[src/rtl/stp16_meter_scheduler.sv]
// stp16_meter_scheduler: level/peak-hold bar-graph frame builder and frame scheduler for the stp16cpc26 serializer.
// Ports: clk, reset (async, active-high); l_valid/l_level, r_valid/r_level level strobes (clamped to 16);
//        o_valid/o_ready frame handshake, data = {right bar, left bar}; tick = timebase pulse.
module stp16_meter_scheduler #(
  parameter int TICK_DIV      = 65536,
  parameter int HOLD_TICKS    = 32,
  parameter int REFRESH_TICKS = 64
) (
  input  logic        clk,
  input  logic        reset,
  input  logic        l_valid,
  input  logic [4:0]  l_level,
  input  logic        r_valid,
  input  logic [4:0]  r_level,
  output logic        o_valid,
  input  logic        o_ready,
  output logic [31:0] data,
  output logic        tick
);
  localparam int TW = $clog2(TICK_DIV);
  localparam int HW = $clog2(HOLD_TICKS + 1);
  localparam int RW = REFRESH_TICKS > 1 ? $clog2(REFRESH_TICKS) : 1;
  localparam logic IDLE = 1'b0;
  localparam logic SEND = 1'b1;
  logic [TW-1:0] tick_cnt;
  logic [RW-1:0] refresh_cnt;
  logic          refresh_pending;
  logic          refresh_wrap;
  logic          state;
  logic [31:0]   frame;
  logic [31:0]   sent_frame;
  assign tick         = tick_cnt == TW'(TICK_DIV - 1);
  assign refresh_wrap = tick && refresh_cnt == RW'(REFRESH_TICKS - 1);
  always_ff @(posedge clk or posedge reset)
    if (reset) tick_cnt <= '0;
    else tick_cnt <= tick ? '0 : tick_cnt + 1'b1;
  for (genvar c = 0; c < 2; c++) begin : g_ch
    logic          vld;
    logic [4:0]    lin;
    logic [4:0]    v;
    logic [4:0]    level;
    logic [4:0]    peak;
    logic [4:0]    next_level;
    logic [HW-1:0] hold_cnt;
    assign vld        = c ? r_valid : l_valid;
    assign lin        = c ? r_level : l_level;
    assign v          = lin > 5'd16 ? 5'd16 : lin;
    // decay compares against the level being written this cycle so peak never drops below it
    assign next_level = vld ? v : level;
    always_ff @(posedge clk or posedge reset)
      if (reset) begin
        level    <= '0;
        peak     <= '0;
        hold_cnt <= '0;
      end else begin
        if (vld) level <= v;
        if (vld && v >= peak) begin
          peak     <= v;
          hold_cnt <= HW'(HOLD_TICKS);
        end else if (tick) begin
          if (hold_cnt != '0) hold_cnt <= hold_cnt - 1'b1;
          else if (peak > next_level) peak <= peak - 1'b1;
        end
      end
    // thermometer bar for the level, plus a single bit at peak-1 (empty when peak is 0)
    assign frame[16*c +: 16] = 16'(((17'd1 << level) - 17'd1) | ((17'd1 << peak) >> 1));
  end
  always_ff @(posedge clk or posedge reset)
    if (reset) begin
      state           <= IDLE;
      o_valid         <= 1'b0;
      data            <= '0;
      sent_frame      <= '0;
      refresh_pending <= 1'b1;
      refresh_cnt     <= '0;
    end else begin
      if (tick) refresh_cnt <= refresh_wrap ? '0 : refresh_cnt + 1'b1;
      refresh_pending <= refresh_wrap || (refresh_pending && !(o_valid && o_ready));
      if (state == IDLE) begin
        if (frame != sent_frame || refresh_pending) begin
          data    <= frame;
          o_valid <= 1'b1;
          state   <= SEND;
        end
      end else if (o_ready) begin
        o_valid    <= 1'b0;
        sent_frame <= data;
        state      <= IDLE;
      end
    end
endmodule

[config.mk]
export PLATFORM = asap7
export DESIGN_NAME = stp16_meter_scheduler
export DESIGN_NICKNAME = d
export VERILOG_FILES = /design/src/rtl/stp16_meter_scheduler.sv
export SDC_FILE = /design/constraint.sdc
export NUM_CORES = 1
export LEC_CHECK = 0
export BUFFER_PORTS_ARGS = -buffer_cell BUFx2_ASAP7_75t_R
export CAP_MARGIN = 20
export CORE_MARGIN = 1
export CORE_UTILIZATION = 66
export CORNER = WC
export DETAILED_ROUTE_END_ITERATION = 16
export PLACE_DENSITY = 0.93
export SYNTH_ARGS = -nofsm -noshare
export SYNTH_HDL_FRONTEND = slang
export SYNTH_SLANG_ARGS = --single-unit
[constraint.sdc]
# times in ps, capacitances in fF
create_clock -name clk -period 1960 [get_ports clk]
set_input_delay 0 -clock clk [delete_from_list [all_inputs] [get_ports clk]]
set_output_delay 0 -clock clk [all_outputs]
set_load 0.5 [all_outputs]
Word-level counts from Yosys, hierarchy flattened
Cells that the tools add are included.
W data, S select, Z words.
{"block": "word_totals", "out_inout_bits": 34, "inputBits": 15, "regBits": 121, "elab_cells": 90}
{"block": "op_classes", "bitwise_logic": 3, "magnitude_cmp": 6, "mux": 26, "reduce_logical": 24, "n_shift": 4, "n_eq_ne": 6, "addsub": 8}
{"cell": "$mux W5", "n": 12}
{"cell": "$mux W6", "n": 7}
{"cell": "$shl A1 B5 Y17 const A", "n": 2}
{"cell": "$ne A32 B32 Y1", "n": 1}
{"cell": "$or A16 B16 Y16", "n": 2}
{"cell": "$shl A1 B5 Y16 const A", "n": 2}
{"cell": "$sub A16 B1 Y16 const B", "n": 2}
{"cell": "$add A16 B1 Y16 const B", "n": 1}
{"cell": "$eq A16 B16 Y1 const B", "n": 1}
{"cell": "$mux W16", "n": 1}
{"cell": "$reduce_bool A2 Y1", "n": 7}
{"cell": "$reduce_bool A6 Y1", "n": 2}
{"cell": "$sub A6 B1 Y6 const B", "n": 2}
{"cell": "$ge A5 B5 Y1", "n": 2}
{"cell": "$gt A5 B5 Y1", "n": 2}
{"cell": "$gt A5 B5 Y1 const B", "n": 2}
{"cell": "$reduce_and A2 Y1", "n": 5}
{"cell": "$sub A5 B1 Y5 const B", "n": 2}
{"cell": "$add A6 B1 Y6 const B", "n": 1}
{"cell": "$eq A6 B6 Y1 const B", "n": 1}
{"cell": "$mux W1", "n": 6}
{"cell": "$ne A2 B2 Y1 const B", "n": 3}
{"cell": "$reduce_and A3 Y1", "n": 2}
{"cell": "$logic_and A1 B1 Y1", "n": 5}
{"cell": "other kinds (3)", "n": 4}

Depth between registers and ports, before layout
Gate-level depths: netlist (run 1).
{"block": "depth", "word_depth": 8, "ltp_mapped": 12, "depth_no_buf": 9}

Worst setup path after synthesis (run 1)
OpenSTA, ideal clock, no wires.
{"block": "synth_timing", "kind": "register to register", "start": "reg tick_cnt[0]", "end": "reg refresh_cnt[5]", "stages_incl_launch_ff": 9, "required_time_ps": 1925.7, "synth_period_minus_slack_ps": 681.8, "setup_slack_ps": 1278.2, "t_arrival_ps": 647.5, "path_buffers": 0, "setup_time_ps": 34.3, "path_cell_list": "DFFASRHQNx1 -> OR4x1 -> OR5x1 -> OR5x1 -> OR2x6 -> OR3x1 -> OR2x2 -> OR3x1 -> XOR2x2"}
{"block": "synth_between", "elab_chain_cells": 3}
{"item": "start, declared", "line_no": "25", "rtl": "logic [TW-1:0] tick_cnt;"}
{"item": "start signal, assigned", "line_no": "36", "rtl": "else tick_cnt <= tick ? '0 : tick_cnt + 1'b1;"}
{"item": "$eq A16 B16 Y1 (*)", "line_no": "32", "rtl": "assign tick = tick_cnt == TW'(TICK_DIV - 1);"}
{"item": "$logic_and A1 B1 Y1", "line_no": "33", "rtl": "assign refresh_wrap = tick && refresh_cnt == RW'(REFRESH_TICKS - 1);"}
{"item": "$mux W6", "line_no": "77", "rtl": "if (tick) refresh_cnt <= refresh_wrap ? '0 : refresh_cnt + 1'b1;"}
{"item": "end signal, assigned", "line_no": "77"}
{"item": "end, declared", "line_no": "26", "rtl": "logic [RW-1:0] refresh_cnt;"}
Every way passes the cells marked *; elsewhere a longest branch is shown, timed or not.
A chain may end at the register's enable or synchronous reset.

Worst setup path in the final report (run 1)
{"block": "layout_timing", "start": "reg g_ch[1].peak[3]", "end": "reg o_valid"}
{"block": "layout_between", "elab_chain_cells": 6}
{"item": "start, declared", "line_no": "42", "rtl": "logic [4:0] peak;"}
{"item": "start signal, assigned", "line_no": "58", "rtl": "peak <= v;"}
{"item": "start signal, assigned", "line_no": "62", "rtl": "else if (peak > next_level) peak <= peak - 1'b1;"}
{"item": "$shl A1 B5 Y17", "line_no": "66", "rtl": "assign frame[16*c +: 16] = 16'(((17'd1 << level) - 17'd1) | ((17'd1 << peak) >> 1));"}
{"item": "$or A16 B16 Y16", "line_no": "66"}
{"item": "$ne A32 B32 Y1", "line_no": "80", "rtl": "if (frame != sent_frame || refresh_pending) begin"}
{"item": "$logic_or A1 B1 Y1", "line_no": "80"}
{"item": "$reduce_bool A2 Y1 (no source line)"}
{"item": "$reduce_and A2 Y1 (no source line)"}
{"item": "end signal, assigned", "line_no": "71", "rtl": "o_valid <= 1'b0;"}
{"item": "end signal, assigned", "line_no": "82", "rtl": "o_valid <= 1'b1;"}
{"item": "end signal, assigned", "line_no": "86", "rtl": "o_valid <= 1'b0;"}
{"item": "end, declared", "line_no": "15", "rtl": "output logic o_valid,"}
No other way between the ends.

==> results.toml, run 1 <==
[outcome]
outcome = "complete, no violations"

[power]
p_per_area_nw_per_um2 = 1490
finalPower_uw = 187
ir_worst_vdd_mv = 0.600
p_leak_uw = 1.23

[finish]
fillers = 669
area_delta_synth_final_pct = 16.8
multi_input_area_sq_um = 54.4
final-seq-area_sq_um = 45.9
antennaDiodeCount = 0
fin_nets = 962
layout-drive-gt1-share = 0.343
final_cell_mix = "DFFASRHQNx1 (121), TIEHIx1 (121), BUFx2 (114)"

[die]
dieArea_sq_um = 217
start_util = 0.680
die_x_microns = 14.7
core_sq_um = 158
ios = 49
die_height_microns = 14.7
rows = 46

[worst_hold_path]
hp-class = "in -> async"

[clocking]
cts-buffers-inserted = 17
cts_tree = "done"
htree_levels = 4
clock_sinks = 121
clock_path_buffers = 2
root_buffer = "BUFx4"
clk_pin_slew_ps = 21
clock_latency_ps = 128

[yosys]
synth_cells = 744
synthArstFlopShare = 1.00
ys_seq_area_frac = 0.428
synth_ff_type = "DFFASRHQNx1"
avgSynthCellArea_sq_um = 0.144
synthTopCellsByArea = "DFFASRHQNx1 (43%), OA21x2 (5.9%), AOI22x1 (4.6%)"
ys_ff_latch = 121
synthesis.area_sq_um = 107
synth_area_leader_cell = "DFFASRHQNx1"
synth.distinct_cells = 37
yosysTopAreaCellShare = 0.428
yosys_warnings = 1

[timing]
slew_violations = 0
slew_headroom = 0.166
timing.final.crit_period_ps = 872
finalCritPeriodShare = 0.445
finalHoldViolCount = 0
final-setup-viol-count = 0
finalSetupTns_ps = 0
rsz0062_at_grt = "no"
skew_ps = 11.4
worst_pin_slew_ps = 267
fmaxAchievable_mhz = 1150

[detailed_routing]
routed-wl-m3_microns = 1210
wire_per_inst_microns = 2.17
remaining_drc_errors = 0
wl_m4_microns = 298
wl_microns = 2280
via_per_inst = 7.83
drt-m2-wl_microns = 714
first_pass_iters = 4
num_vias = 8233
drt_iter0_markers = 295
ant_nets = 0

[critical_path]
end_kind = "register"
rr_startpoint = "g_ch[1].peak[3]$_DFFE_PP0P_"
worst-setup-path-type = "reg -> reg"
startpoint = "g_ch[1].peak[3]$_DFFE_PP0P_"
crit_fanout = 25
cp.arrival_ps = 963
startpoint_type = "register"
cp_data_required_time_ps = 2050

[global_route]
grt_max_degree = 71
grt_pass1_wl_microns = 3670
grt_remaining_overflow = 0
grt_pass1_vias = 7383
grt_use_total = 0.132

[placed_design]
io_buffer_count = 48
place.gp.congestion = 0.564
place_hpwl_microns = 1560

[flow_run]
maxCapViolCount = 0
worst max-delay path, stage by stage (launching register included):
cell         delay [ps]
DFFASRHQNx1         178
INVx1                76
OR5x1                98
AO21x1               39
OA211x2              55
AND5x1               38
AND5x1               37
NAND2x1              88
BUFx2               146
AO22x1               74
Yosys cell counts, drive strengths merged (5+ instances only):
cell type / count
AND2: 37
AND3: 37
AND4: 22
AND5: 12
AO21: 51
AO31: 8
AOI21: 12
AOI22: 34
BUF: 49
DFFASRHQN: 121
INV: 75
NAND2: 40
NAND3: 5
NOR2: 20
OA21: 62
OA211: 14
OAI21: 16
OR2: 16
OR3: 30
OR4: 17
OR5: 11
XNOR2: 17
XOR2: 18
kinds of logic after synthesis:
family | Yosys count | synth area share
XOR/XNOR | 35 | 0.0523
flip-flops | 121 | 0.428
other | 1 | 0.000408
adder cells (fa/ha/maj) | 2 | 0.00245
AO/OA/AOI/OAI | 213 | 0.234
buffers and inverters | 124 | 0.0647
AND/OR/NAND/NOR | 248 | 0.219
layout make-up:
class / instances / area share
clock inverter: 4 / 0.00256
sequential: 121 / 0.366
multi-input combinational: 498 / 0.435
clock buffer: 27 / 0.0394
tap: 92 / 0.0214
inverter: 75 / 0.0269
tie: 121 / 0.0423
timing repair buffer: 113 / 0.0667
power breakdown:
part           leakage [uW]  internal (uW)  switching, uW
sequential            0.299           56.6           10.6
clock                 0.104           40.7           22.5
combinational         0.824           28.9           26.4
total                  1.23            126           59.6
sequential cells by signal, indices dropped and copies added (netlist names):
register,count
o_valid,1
state,1
g_ch.hold_cnt,12
refresh_pending,1
g_ch.peak,10
tick_cnt,16
data,32
g_ch.level,10
refresh_cnt,6
sent_frame,32
worst paths after layout:
path	end	slack, ps	cells past startpoint
worst max-delay path	o_valid$_DFFE_PP0P_	1088	9
worst min-delay path	g_ch[1].hold_cnt[3]$_DFFE_PP0P_	7	6
min in group clk	sent_frame[28]$_DFFE_PP0P_	8	5
worst max register to register	o_valid$_DFFE_PP0P_	1088	9
max in group asynchronous	refresh_pending$_DFF_PP1_	1810	6
worst min register to register	refresh_pending$_DFF_PP1_	76	1
metal layers:
layer  global-route usage  share of wire
M2                  0.296           0.31
M3                  0.286           0.53
M4                 0.0337           0.13
M5                 0.0295          0.023
M6                      0              0
M7                      0              0
what timing repair did:
action,4_1_cts,5_1_grt
setup endpoints to repair,0,0
setup buffers,0,0
hold buffers,59,0
hold endpoints to repair,122,0
per-stage QoR:
stage | worst slack, ps | instance area, sq um | instances | util | hold WS [ps]
6_report | 1088 | 125 | 1051 | 0.795 | 7.49
2_1_floorplan | 1224 | 112 | 864 | - | 8.79
3_5_place_dp | 1107 | 116 | 961 | 0.733 | 42.4
5_1_grt | 1078 | 125 | 1051 | 0.795 | 3.30
4_1_cts | 1102 | 125 | 1051 | 0.795 | 2.95
3_3_place_gp | 1128 | 116 | 961 | 0.733 | 41.6
Note: power is estimated with default switching activity, not from simulation.
==> run 2, diff against run 1 <==
Settings changed: CORE_UTILIZATION 66 to 56, PLACE_DENSITY 0.93 to 0.85.
Clock period 1960 ps to 750 ps, I/O delays scaled along.
==> results.toml, run 2 (same netlist as run 1, synthesis figures left out) <==
[outcome]
outcome = "complete, no violations"

[global_route]
grt_pass1_vias = 7151
grt_pass1_wl_microns = 3510
grt_use_total = 0.111
grt_remaining_overflow = 0
grt_max_degree = 72

[placed_design]
place.gp.congestion = 0.563
pre_cts_ws_ps = 71.3
place_hpwl_microns = 1550
io_buffer_count = 48

[critical_path]
max_stage_delay_ps = 142
path_cells = "INVx1, OR5x1, NAND3x1, AND5x1, AND4x1, AND5x1, NAND2x1, BUFx6f, AOI22x1"
cp_data_required_time_ps = 837
rrSetupSlack_ps = 59
crit_fanout = 15
slowest_stage = "DFFASRHQNx1"
reg2regPathDepth = 9
rr_startpoint = "g_ch[1].peak[3]$_DFFE_PP0P_"
end_kind = "register"
startpoint_type = "register"
r2r_end = "data[18]$_DFFE_PP0P_"
crit_path_frequent_cell = "AND5x1"
endpoint = "data[18]$_DFFE_PP0P_"
worst-setup-path-type = "reg -> reg"
startpoint = "g_ch[1].peak[3]$_DFFE_PP0P_"
cp.arrival_ps = 778

[timing]
finalSetupTns_ps = 0
skew_ps = 7.58
finalCritPeriodShare = 0.921
timing.final.crit_period_ps = 691
slew_violations = 0
finalHoldViolCount = 0
final-setup-viol-count = 0
slew_headroom = 0.203
fmaxAchievable_mhz = 1450
rsz0062_at_grt = "no"
worst_pin_slew_ps = 255
setup_slack_ps = 59.3

[die]
start_util = 0.577
rows = 50
die_height_microns = 15.8
core_sq_um = 186
dieArea_sq_um = 251
die_x_microns = 15.8
ios = 49

[clocking]
clock_latency_ps = 125
clk_pin_slew_ps = 21
clock_sinks = 121
root_buffer = "BUFx4"
clock_path_buffers = 2
cts-buffers-inserted = 17
htree_levels = 4
cts_tree = "done"

[finish]
final_cell_mix = "BUFx2 (126), DFFASRHQNx1 (121), TIEHIx1 (121)"
final_common_cell = "BUFx2"
antennaDiodeCount = 0
layout-drive-gt1-share = 0.355
multi_input_area_sq_um = 54.4
fin_nets = 979
final-seq-area_sq_um = 45.9
top_regs = "data: 32 flops, sent_frame: 32 flops, tick_cnt: 16 flops"
area_delta_synth_final_pct = 18.4
fillers = 906

[power]
p_per_area_nw_per_um2 = 3840
switchingPower_uw = 155
ir_worst_vdd_mv = 1.50
p_int_uw = 332
power_frac_seq = 0.348
p_leak_uw = 1.26
switching_share = 0.318
power_frac_clock = 0.340
p_comb_frac = 0.312

[detailed_routing]
ant_nets = 0
num_vias = 7955
wire_per_inst_microns = 2.05
drt_iter0_markers = 231
wl_microns = 2210
first_pass_iters = 4
remaining_drc_errors = 0
via_per_inst = 7.39

[worst_hold_path]
hp-class = "in -> async"

[flow_run]
maxCapViolCount = 0
==> run 2: cell count changes in the layout (fill, tap and decap cells not counted) <==
cell    before  now
BUFx2      114  126
BUFx5        0    4
BUFx6f       0    2
INVx4        4    2
BUFx3        1    0
INVx3        2    3
INVx5        0    1
==> run 2: power by group through the flow <==
stage               Clock (uW)  Combinational (uW)  Sequential, uW
floorplan                    0                 128             166
global placement             0                 145             171
detailed placement           0                 146             172
CTS                        167                 151             169
global route               172                 159             171
finish                     166                 152             170
==> run 2: how the worst min path moves through the flow <==
stage,endpoint,cells after the start
floorplan,g_ch[0].level[1]$_DFF_PP0_,1
global placement,g_ch[0].level[1]$_DFF_PP0_,2
detailed placement,g_ch[0].level[1]$_DFF_PP0_,2
CTS,tick_cnt[2]$_DFF_PP0_,6
global route,tick_cnt[9]$_DFF_PP0_,6
finish,tick_cnt[9]$_DFF_PP0_,6
==> run 2: per-layer routing <==
metal | GRT usage | up-vias | wire length, microns
M1 | - | 2948 | -
M5 | 0.0276 | 0 | 50
M6 | 0 | 0 | 0
M4 | 0.0283 | 54 | 271
M2 | 0.262 | 4379 | 762
M3 | 0.223 | 574 | 1120
M7 | 0 | - | 0
==> run 2: worst max-delay path, delay by kind of cell (launching register included) <==
family                 cells  cell delay (ps)
AO/OA/AOI/OAI              1               27
buffers and inverters      2              121
flip-flops                 1              142
AND/OR/NAND/NOR            6              356
==> run 2: layout make-up <==
cell class | instances | area share
clock buffer | 27 | 0.0388
clock inverter | 4 | 0.00253
inverter | 75 | 0.0265
multi-input combinational | 498 | 0.428
sequential | 121 | 0.361
tap | 100 | 0.0230
tie | 121 | 0.0417
timing repair buffer | 130 | 0.0779
==> run 2: through the flow <==
stage | power (uW) | std cells | area (sq um) | utilization | hold WS (ps)
final | 488 | 1076 | 127 | 0.683 | 5.02
after detailed placement | 317 | 988 | 118 | 0.632 | 42.3
after CTS | 487 | 1076 | 127 | 0.683 | 2.64
after floorplan | 293 | 864 | 112 | - | 8.79
after global placement | 316 | 988 | 118 | 0.632 | 42.1
after global routing | 503 | 1076 | 127 | 0.683 | 3.08
==> run 2: what timing repair did <==
action	CTS	global route
hold buffers	57	0
hold endpoints to repair	102	0
setup buffers	0	0
==> run 3, diff against run 2 <==
Settings changed: CORE_UTILIZATION 56 to 35, GPL_TIMING_DRIVEN set to 0, PLACE_DENSITY 0.85 to 0.61.
==> results.toml, run 3 (same netlist as run 1, synthesis figures left out) <==
[outcome]
outcome = "complete, no violations"

[die]
core_sq_um = 301
ios = 49
dieArea_sq_um = 380
die_x_microns = 19.5
rows = 64
start_util = 0.356
die_height_microns = 19.5

[finish]
layout-drive-gt1-share = 0.370
final_area_sq_um = 130
multi_input_area_sq_um = 54.4
area_delta_synth_final_pct = 21.5
antennaDiodeCount = 0
final_common_cell = "BUFx2"
top_regs = "data: 32 flops, sent_frame: 32 flops, tick_cnt: 16 flops"
fin_nets = 1004
final-seq-area_sq_um = 45.9
fillers = 1498
final_cell_mix = "BUFx2 (150), DFFASRHQNx1 (121), TIEHIx1 (121)"

[critical_path]
cpLargestDelayFamily = "simple AND/OR/NAND/NOR gates"
worst-setup-path-type = "reg -> reg"
cp_data_required_time_ps = 842
reg2regPathDepth = 8
crit_fanout = 6
path_buf_inv = 0
path_cells = "OR4x1, OR5x1, OR5x1, OR2x6, OR3x1, OR2x2, OR3x1, XOR2x2"
cp.arrival_ps = 812
rr_startpoint = "tick_cnt[0]$_DFF_PP0_"
end_kind = "register"
rrSetupSlack_ps = 30
startpoint = "tick_cnt[0]$_DFF_PP0_"
slowest_stage = "DFFASRHQNx1"
r2r_end = "refresh_cnt[5]$_DFFE_PP0P_"
max_stage_delay_ps = 119
startpoint_type = "register"

[global_route]
grt_pass1_wl_microns = 3780
grt_max_degree = 40
grt_pass1_vias = 7233
grt_remaining_overflow = 0
grt_use_total = 0.0782

[timing]
finalHoldViolCount = 0
fmaxAchievable_mhz = 1390
slew_violations = 0
timing.final.crit_period_ps = 720
final-setup-viol-count = 0
rsz0062_at_grt = "no"
skew_ps = 8.62
finalCritPeriodShare = 0.960
worst_pin_slew_ps = 134
whs_ps = 8.62
slew_headroom = 0.581
finalSetupTns_ps = 0

[placed_design]
io_buffer_count = 48
place_hpwl_microns = 1760
place.gp.congestion = 0.571
dpl-instance-area_sq_um = 121

[clocking]
cts_setup_buffers = 0
cts-buffers-inserted = 17
hold_buffers = 55
cts_tree = "done"
cts_resized = 0
htree_levels = 4
clock_sinks = 121
root_buffer = "BUFx4"
clock_path_buffers = 2
clock_latency_ps = 126
clk_pin_slew_ps = 24

[detailed_routing]
wl_microns = 2390
wire_per_inst_microns = 2.12
drt_iter0_markers = 222
first_pass_iters = 4
via_per_inst = 7.23
ant_nets = 0
remaining_drc_errors = 0
num_vias = 8170

[power]
p_leak_uw = 1.29
ir_worst_vdd_mv = 1.31
p_per_area_nw_per_um2 = 3740

[worst_hold_path]
hp-start = "o_ready"
hp-class = "in -> reg"
whs_path_depth = 5
min_to = "sent_frame[25]$_DFFE_PP0P_"

[flow_run]
maxCapViolCount = 0
run 3: changes by cell type in the layout (fill, tap and decap cells not counted), sizes merged:
cell and change:
CKINVDC +3, BUF +17, INV +6
run 3: per-layer routing:
metal  up-vias  routed length (microns)  track usage
M7           -                        0            0
M6           0                        0            0
M5           0                       53       0.0192
M4          49                      203       0.0213
M3         434                     1130        0.147
M2        4688                     1000        0.196
M1        2999                        -            -
run 3: worst reg2reg max path, delay by kind of cell (launching register included):
kind / cells / stage delay [ps]
XOR/XNOR: 1 / 57
AND/OR/NAND/NOR: 7 / 513
flip-flops: 1 / 119
run 3: how the worst max path moves through the flow:
stage                                  to  slack, ps  cells after the start
2_1_floorplan   refresh_pending$_DFF_PP1_         14                      1
5_1_grt        refresh_cnt[5]$_DFFE_PP0P_         15                      8
3_3_place_gp    refresh_pending$_DFF_PP1_       -235                      2
4_1_cts        refresh_cnt[5]$_DFFE_PP0P_         26                      8
3_5_place_dp   refresh_cnt[5]$_DFFE_PP0P_         32                      8
6_report       refresh_cnt[5]$_DFFE_PP0P_         30                      8
run 3: metrics by stage:
step / setup WS (ps) / total power (uW) / instances / util
global route: 14.8 / 505 / 1130 / 0.433
finish: 29.8 / 487 / 1130 / 0.433
global placement: -235 / 323 / 1040 / 0.397
floorplan: 13.9 / 293 / 864 / -
CTS: 26.3 / 489 / 1130 / 0.433
detailed placement: 31.8 / 324 / 1043 / 0.401
run 3: layout make-up:
cell class / instances / area share
clock buffer: 19 / 0.0280
multi-input combinational: 498 / 0.417
clock inverter: 13 / 0.0151
inverter: 75 / 0.0258
tie: 121 / 0.0406
sequential: 121 / 0.352
timing repair buffer: 106 / 0.0650
tap: 128 / 0.0286
buffer: 49 / 0.0277
run 3: power by group:
part / total, uW / internal, uW / switching, uW
combinational: 162 / 81.5 / 79.8
clock: 160 / 87.7 / 72.2
sequential: 165 / 148 / 17.0
total: 487 / 317 / 169
